$ cat config.mk
export PLATFORM = ihp-sg13g2
export DESIGN_NAME = stride_job_sched
export DESIGN_NICKNAME = d
export VERILOG_FILES = /design/src/rtl/stride_sched_pkg.sv /design/src/rtl/rr_arbiter.sv /design/src/rtl/stride_job_sched.sv
export SDC_FILE = /design/constraint.sdc
export NUM_CORES = 1
export LEC_CHECK = 0
export ABC_AREA = 1
export BUFFER_PORTS_ARGS = -buffer_cell sg13g2_buf_2
export CORE_MARGIN = 25
export CORE_UTILIZATION = 50
export CTS_CLUSTER_DIAMETER = 120
export DETAILED_ROUTE_END_ITERATION = 8
export MAX_ROUTING_LAYER = Metal4
export PLACE_DENSITY = 0.75
export SLEW_MARGIN = 30
export SYNTH_ARGS = -nofsm -noshare
export SYNTH_HDL_FRONTEND = slang
export SYNTH_SLANG_ARGS = --single-unit
$ cat constraint.sdc
create_clock -name clk -period 1.4 [get_ports clk]
set_input_delay 0.28 -clock clk [delete_from_list [all_inputs] [get_ports clk]]
set_output_delay 0.28 -clock clk [all_outputs]
set_load 0.05 [all_outputs]
$ cat src/rtl/stride_sched_pkg.sv
// Shared types and sizing helpers for the stride job scheduler and its arbiter.
package stride_sched_pkg;

    localparam int DEF_NREQ  = 4;
    localparam int DEF_W     = 4;
    localparam int DEF_STEPW = 4;

    typedef enum logic [1:0] {
        IDLE = 2'd0,
        LOAD = 2'd1,
        RUN  = 2'd2,
        DONE = 2'd3
    } state_t;

    // Index width for n requesters; never below one bit.
    function automatic int idx_width(input int n);
        return (n <= 2) ? 1 : $clog2(n);
    endfunction

endpackage

$ cat src/rtl/rr_arbiter.sv
// Combinational round-robin arbiter: scans from the pointer upward with
// wrap-around and reports the first active request.
module rr_arbiter
    import stride_sched_pkg::*;
#(
    parameter int NREQ = DEF_NREQ,
    parameter int IW   = idx_width(DEF_NREQ)
) (
    input  logic [NREQ-1:0] req_i,
    input  logic [IW-1:0]   ptr_i,
    output logic [NREQ-1:0] grant_o,
    output logic [IW-1:0]   idx_o,
    output logic            valid_o
);

    logic [IW:0]   pos;
    logic [IW-1:0] cand;

    always_comb begin
        grant_o = '0;
        idx_o   = '0;
        valid_o = 1'b0;
        pos     = '0;
        cand    = '0;
        for (int k = 0; k < NREQ; k++) begin
            pos = {1'b0, ptr_i} + (IW+1)'(k);
            if (pos >= (IW+1)'(NREQ)) begin
                pos = pos - (IW+1)'(NREQ);
            end
            cand = pos[IW-1:0];
            if (!valid_o && req_i[cand]) begin
                valid_o       = 1'b1;
                idx_o         = cand;
                grant_o[cand] = 1'b1;
            end
        end
    end

endmodule

$ cat src/rtl/stride_job_sched.sv
// Arbitrates counting jobs from NREQ requesters onto one shared stride counter,
// running each granted job from 0 to its limit and pulsing done to the owner.
module stride_job_sched
    import stride_sched_pkg::*;
#(
    parameter int NREQ  = DEF_NREQ,
    parameter int W     = DEF_W,
    parameter int STEPW = DEF_STEPW
) (
    input  logic                  clk,
    input  logic                  reset,
    input  logic [NREQ-1:0]       req,
    input  logic [NREQ*STEPW-1:0] req_step,
    input  logic [NREQ*W-1:0]     req_limit,
    output logic [NREQ-1:0]       grant,
    output logic                  busy,
    output logic [W-1:0]          count,
    output logic                  flag,
    output logic [NREQ-1:0]       done
);

    localparam int IW = idx_width(NREQ);

    state_t            state_q, state_d;
    logic [IW-1:0]     idx_q, idx_d;
    logic [IW-1:0]     ptr_q, ptr_d;
    logic [STEPW-1:0]  step_q, step_d;
    logic [W-1:0]      limit_q, limit_d;
    logic [W-1:0]      count_q, count_d;
    logic [NREQ-1:0]   grant_q, grant_d;

    logic [STEPW-1:0]  step_arr  [NREQ];
    logic [W-1:0]      limit_arr [NREQ];

    logic [NREQ-1:0]   win_onehot;
    logic [IW-1:0]     win_idx;
    logic              win_valid;
    logic              owner_req;
    logic [IW-1:0]     next_ptr;
    logic [W:0]        sum;

    generate
        for (genvar gi = 0; gi < NREQ; gi++) begin : g_unpack
            assign step_arr[gi]  = req_step[gi*STEPW +: STEPW];
            assign limit_arr[gi] = req_limit[gi*W +: W];
        end
    endgenerate

    rr_arbiter #(
        .NREQ (NREQ),
        .IW   (IW)
    ) u_arb (
        .req_i   (req),
        .ptr_i   (ptr_q),
        .grant_o (win_onehot),
        .idx_o   (win_idx),
        .valid_o (win_valid)
    );

    assign owner_req = req[idx_q];
    assign next_ptr  = (idx_q == IW'(NREQ - 1)) ? '0 : idx_q + 1'b1;
    // One extra bit keeps the carry, so a wrapped sum still compares above the limit.
    assign sum       = {1'b0, count_q} + (W+1)'(step_q);

    always_comb begin
        state_d = state_q;
        idx_d   = idx_q;
        ptr_d   = ptr_q;
        step_d  = step_q;
        limit_d = limit_q;
        count_d = count_q;
        grant_d = grant_q;
        case (state_q)
            IDLE: begin
                if (win_valid) begin
                    state_d = LOAD;
                    idx_d   = win_idx;
                    step_d  = (step_arr[win_idx] == '0) ? STEPW'(1) : step_arr[win_idx];
                    limit_d = limit_arr[win_idx];
                    count_d = '0;
                    grant_d = win_onehot;
                end
            end
            LOAD: begin
                if (!owner_req) begin
                    state_d = IDLE;
                    grant_d = '0;
                    count_d = '0;
                    ptr_d   = next_ptr;
                end else begin
                    state_d = RUN;
                    count_d = '0;
                end
            end
            RUN: begin
                if (!owner_req) begin
                    state_d = IDLE;
                    grant_d = '0;
                    count_d = '0;
                    ptr_d   = next_ptr;
                end else if (count_q == limit_q) begin
                    state_d = DONE;
                end else if (sum > {1'b0, limit_q}) begin
                    count_d = limit_q;
                end else begin
                    count_d = sum[W-1:0];
                end
            end
            DONE: begin
                state_d = IDLE;
                grant_d = '0;
                count_d = '0;
                ptr_d   = next_ptr;
            end
            default: begin
                state_d = IDLE;
                grant_d = '0;
                count_d = '0;
            end
        endcase
    end

    always_ff @(posedge clk or posedge reset) begin
        if (reset) begin
            state_q <= IDLE;
            idx_q   <= '0;
            ptr_q   <= '0;
            step_q  <= '0;
            limit_q <= '0;
            count_q <= '0;
            grant_q <= '0;
        end else begin
            state_q <= state_d;
            idx_q   <= idx_d;
            ptr_q   <= ptr_d;
            step_q  <= step_d;
            limit_q <= limit_d;
            count_q <= count_d;
            grant_q <= grant_d;
        end
    end

    assign grant = grant_q;
    assign busy  = (state_q != IDLE);
    assign count = count_q;
    assign flag  = ((state_q == RUN) || (state_q == DONE)) && (count_q >= (limit_q >> 1));
    assign done  = (state_q == DONE) ? grant_q : '0;

endmodule

# Word level (Yosys, flattened, before mapping)
# Index checks and enable logic that the tools add are counted.
[totals]
ff_bits = 22
elab_cells = 126
[op_classes]
n_addsub = 9
n_lt_le_gt_ge = 16
n_eq_ne = 9
muxes = 58
n_bitwise = 4
n_reduce_logical = 23
[op_table]
columns = ["operator", "count"]
rows = [
  ["$mux 4", 16],
  ["$mux 2", 14],
  ["$pmux 4 s3", 2],
  ["$bmux 4 s2", 2],
  ["$lt 2x3->1 const B", 5],
  ["$mux 1", 13],
  ["$ge 3x3->1 const B", 4],
  ["$or 4x4->4", 3],
  ["$bmux 1 s2", 5],
  ["$reduce_and 2->1", 5],
  ["$demux 1 s2", 4],
  ["$ge 2x1->1 const B", 4],
  ["$logic_and 1x1->1", 8],
  ["$pmux 2 s4", 1],
  ["$sub 2x1->2 const B", 4],
  ["$add 2x2->3 const B", 2],
  ["$eq 2x2->1 const B", 3],
  ["$ne 3x3->1 const B", 2],
  ["$add 4x4->5", 1],
  ["$gt 5x4->1", 1],
  ["$eq 4x4->1", 1],
  ["$ge 4x3->1", 1],
  ["$logic_not 4->1", 1],
  ["$pmux 2 s2", 1],
  ["other kinds (12)", 16],
]

# Longest topological paths before layout
# Gate-level depths: netlist (run 1).
[depth]
depth_word = 20
mapped_depth = 16

# Hierarchy
# Synthesis (run 1) repeated with hierarchy kept, for this count alone.
[unflattened]
hier_cells = 321
hier_area_um2 = 3635.9
[by_module_without_submodules]
columns = ["mod", "n_inst", "cells_each", "area_per_inst_um2"]
rows = [
  ["stride_job_sched", 1, 230, 2815.9],
  ["rr_arbiter", 1, 91, 820.0],
]

# Worst setup path after synthesis (run 1)
# OpenSTA, ideal clock, no wires.
[synth_path]
path_kind = "reg2reg"
from = "reg count_q[0] (netlist: count[0])"
to = "reg count_q[0] (netlist: count[0])"
setup_ps = 118
arrival_time_ps = 1336
path_slack_ps = -54
path_stages_with_launch = 12
n_path_buf = 0
synth_period_minus_slack_ps = 1454
path_cell_list = "dfrbpq_1 -> nand2_1 -> o21ai_1 -> xor2_1 -> nor2_1 -> nand2_1 -> nand3_1 -> nor2_1 -> nand2_1 -> nand2b_1 -> nand3_1 -> nand2_1"
[synth_via]
elab_chain_len = 6
[synth_rtl]
columns = ["item", "line_no", "source"]
rows = [
  ["start, declared", "stride_job_sched.sv:29", "logic [W-1:0] count_q, count_d;"],
  ["start signal, assigned", "stride_job_sched.sv:138", "count_q <= count_d;"],
  ["$add 4x4->5", "stride_job_sched.sv:63", "assign sum = {1'b0, count_q} + (W+1)'(step_q);"],
  ["$gt 5x4->1", "stride_job_sched.sv:103", "end else if (sum > {1'b0, limit_q}) begin"],
  ["$mux 4", "stride_job_sched.sv:103", ""],
  ["$mux 4", "stride_job_sched.sv:101", "end else if (count_q == limit_q) begin"],
  ["$mux 4", "stride_job_sched.sv:96", "if (!owner_req) begin"],
  ["$pmux 4 s3", "stride_job_sched.sv:73", "case (state_q)"],
]
# Several ways; a longest one is shown, not always the timed one. The select of a mux whose other input is x is not followed.
# A chain may end at the register's enable or synchronous reset.

# Worst setup path after layout (run 1)
[layout_path]
from = "reg ptr_q[0]"
to = "reg limit_q[2]"
[layout_via]
elab_chain_len = 18
[layout_rtl]
columns = ["item", "line_no", "source"]
rows = [
  ["start, declared", "stride_job_sched.sv:26", "logic [IW-1:0] ptr_q, ptr_d;"],
  ["start signal, assigned", "stride_job_sched.sv:135", "ptr_q <= ptr_d;"],
  ["parallel branches: the longest is 18 deep, another holds $add 2x1->3", "--", ""],
  ["end signal, assigned", "stride_job_sched.sv:137", "limit_q <= limit_d;"],
  ["end, declared", "stride_job_sched.sv:28", "logic [W-1:0] limit_q, limit_d;"],
]
# Several ways; the timed one is not identified. The select of a mux whose other input is x is not followed.

==> run summary, run 1 <==
Metal3 GRT Util: 9.79%
Clock transition at path regs: 40 ps
Fmax achieved: 676 MHz
DP HPWL: 6530 um
first-pass GRT wire length: 12700 um
port bufs: 51
post-synthesis xor/xnor area fraction: 4.79%
largest net degree at the start of global routing: 9
CTS root buf: buf_4
count of cell types in the netlist: 25
layout cell share with drive strength beyond 1: 27.5%
Die Ht: 132 um
total gr overflow: 0
Startpoint Class: register
crit path time final: 1480 ps
Final GP Congestion: 0.645
Initial Util: 51.8%
Avg Vias per Cell: 5.44
Area Growth Syn to Fin: 35.5%
count of final hold-check violations: 0
DIE AREA: 0.0173 mm2
gr usage total: 8.66%
Max Slew Vio Count: 0
crit end category: register
post-synthesis simple-gate area fraction: 39.5%
failing checks: negative setup slack
Hold Path Class: register to register
number of tapcells: 0
DRT Pass-1 Iters: 4
Area after DPL: 0.00413 mm2
Clock Latency Late Sink: 190 ps
Clock Path Buffers: 2
H-tree depth: 2
CTS tree: done
Final Setup Violations: 7
Hold Path Depth: 2
Mean Syn Cell Area: 11.7 um2
Routed WL: 8440 um
drt first-iter violations: 146
Fin Hold WS: 316 ps
CP max FO: 8
post-route cell area: 0.00452 mm2
crit path cell chain: xor2_1 > nand2_2 > nand2_2 > nand4_1 > inv_1 > nor2_2 > buf_1 > nor2_2 > buf_1 > a22oi_1 > o21ai_1
Seq/Total Area, Yosys: 32.3%
final worst setup slack: -79.8 ps
Syn Inst Count: 286
main combinational cell family by area after synthesis: simple AND/OR/NAND/NOR gates
static leakage: 141 nW
I/O Pins: 52
CP max-delay cell: dfrbpq_2
Fillers: 370
Final Cycle Share: 106%
FP Rows: 21
Post-route DRC: 0
max_cap viols: 0
PwrDens: 1140 mW/mm2
nets: 451
max-fanout violation count: 0
crit path kind: register to register
mapped cell area: 0.00333 mm2
Core Box Area: 0.00644 mm2
initial antenna violation count: 0
post-synthesis compound-gate area fraction: 13.7%
Sink Count: 22
Syn Nets: 324
vias in the first global route: 2197
Slew headroom: 90.5%
reg2reg path depth: 11
Arr. time, crit path: 1530 ps
Clock Skew: 6.07 ps
Die X: 132 um
CP required: 1450 ps
Crit path largest cell delay: 260 ps
Num CTS Buffers: 5
GR Util Metal4: 0%
Antenna Cells: 0
ANT nets after route: 0
Slew @ Worst Pin: 239 ps
number of warnings issued by yosys: 1
routing usage on Metal2: 15.8%
status: finished with violations
Synth Register Bits: 22
Avg WL per Cell: 20.4 um
DR vias: 2254
fraction of synthesized area in multiplexers: 0.544%
RSZ-0062 raised after global routing: true
gr busiest metal: Metal2
Max rail drop VDD: 0.0150 V
area by class of cell:
type                    count  area, um2  share of cell area, %
multi-input cells         221       2030                   45.0
clock inverters             2       10.9                  0.241
inverters                  36        209                   4.62
flip-flops and latches     22       1090                   24.0
repair buffers            127       1100                   24.4
clock buffers               6       79.8                   1.77
timing repair:
action	in CTS	in global routing
setup buffers	11	13
resized for setup	9	25
pin swaps	9	28
hold buffers	0	0
endpoints found under the setup margin	7	18
final timing paths:
check                             end      start  slack, ps
setup / recovery           limit_q[2]   ptr_q[0]        -80
min in group asynchronous    ptr_q[0]      reset        460
hold / removal              step_q[3]  step_q[3]        320
hold reg to reg             step_q[3]  step_q[3]        320
setup reg to reg           limit_q[2]   ptr_q[0]        -80
max in group asynchronous  limit_q[3]      reset        670
state kept, by name, summed over array words and instances, names as in the netlist:
name	count
count	4
grant	4
limit_q	4
step_q	4
idx_q	2
ptr_q	2
state_q	2
power by group:
| group | total, mW | switching [mW] | internal [mW] |
|---|---|---|---|
| combinational | 3.46 | 1.95 | 1.51 |
| sequential | 1.42 | 0.173 | 1.25 |
| clock | 0.287 | 0.143 | 0.144 |
| total | 5.17 | 2.27 | 2.90 |
worst max-delay path, delay by kind of cell, from the launching register on:
family | cells | cell delay [ps]
AO/OA/AOI/OAI | 2 | 180
XOR/XNOR | 1 | 190
buffers and inverters | 3 | 270
flip-flops | 1 | 260
AND/OR/NAND/NOR | 5 | 460
cells in the mapped netlist (all sizes together):
cell     n  area, um2
a21o     1       12.7
a21oi   18        163
a22oi    5       54.2
and2     1       9.07
buf      7       98.0
dfrbpq  22       1080
inv     36        205
mux2     1       18.1
nand2   75        581
nand2b  12        109
nand3   37        336
nand4    2       21.8
nor2    30        229
nor2b    2       21.8
nor4     1       10.9
o21ai   25        227
xnor2    4       58.1
xor2     7        102
cell usage in the layout (no fill, tap or decap), drive strengths merged:
cell type,netlist,final
a21o,1,1
a21oi,18,18
a22oi,5,5
and2,1,1
buf,7,133
dfrbpq,22,22
inv,36,38
mux2,1,1
nand2,75,75
nand2b,12,12
nand3,37,37
nand4,2,2
nor2,30,30
nor2b,2,2
nor4,1,1
o21ai,25,25
xnor2,4,4
xor2,7,7
metrics by stage:
stage	total power [mW]	utilization [%]	setup TNS [ps]	std cells	setup slack (ps)
after CTS	4.87	67.9	-6.41	405	-6.41
after detailed placement	4.25	64.1	-651	386	-130
after global routing	5.57	70.1	-1490	414	-193
after floorplan	3.35	-	0	286	22.4
after global placement	4.17	64.1	-399	386	-74.3
final	5.17	70.1	-227	414	-79.8
cell families (layout without fill, tap and decap cells):
kind of cell / Yosys count / count (layout)
and+or+nand+nor: 160 / 160
AOI/OAI and AO/OA: 49 / 49
buffers and inverters: 43 / 171
DFF: 22 / 22
xor gates and xnor gates: 11 / 11
muxes: 1 / 1
per-layer routing:
metal	share of wire (%)	wire, um
Metal2	55	4630
Metal3	42	3540
Metal5	0	0
Metal4	3.2	272
No activity file was read; power rests on OpenSTA's default activity.
==> run 2, diff against run 1 <==
--- a/config.mk
+++ b/config.mk
@@ -9,4 +9,5 @@
 export BUFFER_PORTS_ARGS = -buffer_cell sg13g2_buf_2
+export CORE_ASPECT_RATIO = 1.75
 export CORE_MARGIN = 25
-export CORE_UTILIZATION = 50
+export CORE_UTILIZATION = 51
 export CTS_CLUSTER_DIAMETER = 120
@@ -14,3 +15,3 @@
 export MAX_ROUTING_LAYER = Metal4
-export PLACE_DENSITY = 0.75
+export PLACE_DENSITY = 0.76
 export SLEW_MARGIN = 30
@@ -18,2 +19,3 @@
 export SYNTH_HDL_FRONTEND = slang
+export SYNTH_HIERARCHICAL = 1
 export SYNTH_SLANG_ARGS = --single-unit
--- a/constraint.sdc
+++ b/constraint.sdc
@@ -3,2 +3,2 @@
 set_output_delay 0.28 -clock clk [all_outputs]
-set_load 0.05 [all_outputs]
+set_load 0.02 [all_outputs]
==> run 2 against run 1 <==
  * The flow still finishes with violations (negative setup slack)
  * Maximum frequency is 9.3% lower
  * Largest cell class unchanged
  * Non-clock buffer count is 11 higher
  * Via count is 13% higher
  * Sequential share of layout area is 2.2 points lower
  * Sequential cell count stayed put
  * Critical path depth is 5 higher
  * Worst hold slack worse by 13 ps
  * Clock skew is 2.7 ps lower
  * Critical path type unchanged
  * Core utilization is 1.5 points higher
  * Register-to-register slack worse by 150 ps
  * Final cell count is 11% higher
==> run summary, run 2 <==
Mean Syn Cell Area: 11.3 um2
Initial Util: 52.4%
failing checks: negative setup slack
Slew @ Worst Pin: 224 ps
status: finished with violations
total gr overflow: 0
reg2reg end: step_q[0]
Avg WL per Cell: 21.4 um
Final Cycle Share: 117%
dominant cells by area after synthesis: dfrbpq_1, nand2_1, o21ai_1
Clock transition at path regs: 40 ps
Routed WL: 9790 um
CP max-delay cell: dfrbpq_2
CP required: 1470 ps
Fin Hold WS: 303 ps
I/O Pins: 52
initial antenna violation count: 0
Num CTS Buffers: 5
Area Growth Syn to Fin: 36.9%
Synth Flop Type: dfrbpq_1
Core Box Area: 0.00695 mm2
reg2reg path depth: 16
number of warnings issued by yosys: 4
ANT nets after route: 0
CTS tree: done
crit end category: register
most frequent cells in the layout: nand2_1, buf_1, buf_2, inv_1, o21ai_1
DRT Pass-1 Iters: 5
drt first-iter violations: 267
number of tapcells: 0
Final GP Congestion: 0.625
Clock Latency Late Sink: 180 ps
Max Slew Vio Count: 0
Fmax achieved: 613 MHz
final worst setup slack: -232 ps
Die X: 114 um
Startpoint Class: register
CP max FO: 8
Post-route DRC: 0
port bufs: 51
Antenna Cells: 0
hold wc startpoint: grant[1]
Syn Inst Count: 321
top cells by count, synth: nand2_1, inv_1, nor2_1
Clock Skew: 3.37 ps
Syn Nets: 359
count of cell types in the netlist: 27
most common cell after layout, fill and taps aside: nand2_1
Slew headroom: 91.1%
Metal4 wire length: 1230 um
layout cell share with drive strength beyond 1: 28.8%
Arr. time, crit path: 1700 ps
Critical Path Most Common Cell: nand2_2
Util after Layout: 71.7%
crit path cell chain: buf_8 > inv_8 > nand2_2 > nand2_1 > nand2_2 > inv_1 > nor2_2 > nand2_2 > a22oi_1 > buf_4 > a21oi_2 > o21ai_1 > nand2_1 > and2_1 > a21oi_2 > o21ai_1
crit path time final: 1630 ps
Clock Path Buffers: 2
first-pass GRT wire length: 15100 um
Reg-to-Reg Start: ptr_q[0]
Hold Path Sink: grant[1]
max-fanout violation count: 0
gr usage total: 10.3%
Yosys top cell area share: 29.6%
Crit path largest cell delay: 220 ps
Avg Vias per Cell: 5.55
Hold Path Class: register to register
Hold Path Depth: 2
Metal2 WL: 6020 um
most frequent cell after synthesis: nand2_1
Die Ht: 162 um
Seq/Total Area, Yosys: 29.6%
CTS root buf: buf_4
vias in the first global route: 2332
Final Setup Violations: 9
max_cap viols: 0
DR vias: 2542
count of final hold-check violations: 0
R2R Setup Slk: -230 ps
mapped cell area: 0.00364 mm2
H-tree depth: 2
post-synth top area cell: dfrbpq_1
RSZ-0062 raised after global routing: true
DP HPWL: 7890 um
FP Rows: 29
largest net degree at the start of global routing: 9
nets: 495
crit path kind: register to register
CTS Hold Bufs: 0
DR WL Metal3: 2540 um
Sink Count: 22
DIE AREA: 0.0184 mm2
Synth Register Bits: 22
-- run 2: cell count changes after synthesis, sizes merged, moves of 2 or more --
cell / previous run / this run
nand2: 75 / 99
buf: 7 / 9
o21ai: 25 / 28
a221oi: 0 / 2
a21oi: 18 / 23
nand2b: 12 / 3
nor2b: 2 / 7
xor2: 7 / 5
nor2: 30 / 34
nor3: 0 / 2
inv: 36 / 47
nand3: 37 / 24
-- run 2: cells by family after synthesis --
group | after synthesis | synth area share (%)
simple gates | 174 | 38.9
buf+inv | 56 | 11.7
mux | 2 | 0.998
flops | 22 | 29.6
xor+xnor | 10 | 3.99
compound gates | 57 | 14.7
-- run 2: how the worst max path moves through the flow --
stage	start	endpoint	cells after the start
2_1_floorplan	ptr_q[0]	step_q[0]	15
3_3_place_gp	req[3]	step_q[0]	15
3_5_place_dp	req[1]	step_q[0]	16
4_1_cts	ptr_q[0]	step_q[0]	16
5_1_grt	ptr_q[0]	step_q[0]	16
6_report	ptr_q[0]	step_q[0]	16
-- run 2: critical path, delay by kind of cell, from the launching register on --
| kind | cells | cell delay (ps) |
|---|---|---|
| compound gates | 5 | 410 |
| buf+inv | 4 | 370 |
| flops | 1 | 220 |
| simple gates | 7 | 510 |
-- run 2: per-layer routing --
layer   GRT usage (%)  share of wire, %
Metal4           1.62                13
Metal5              -                 0
Metal2           23.9                62
Metal3           6.53                26
-- run 2: timing repair --
action                     in CTS  in global routing
setup endpoints to repair       8                 18
pin swaps                      18                 25
setup buffers                  18                  7
gates resized for setup        20                 29
-- run 2: stage by stage --
step / cells / setup TNS (ps) / cell area [um2] / setup WS, ps
after floorplan: 321 / -162 / 3720 / -60.9
after global placement: 434 / -1270 / 4560 / -202
after detailed placement: 434 / -1780 / 4560 / -269
after CTS: 459 / -1160 / 4860 / -160
after global routing: 458 / -2860 / 4980 / -360
final: 458 / -1580 / 4980 / -232
-- run 2: cell type report --
cell class	instances	area, um2
multi-input combinational	243	2260
fill	390	1970
timing repair buffer	138	1260
sequential	22	1090
inverter	47	278
clock buffer	6	79.8
clock inverter	2	10.9
Power of run 2 is left out: the tool's default activity adds up to more than one toggle a clock period on the data nets, which glitch-free logic cannot reach.
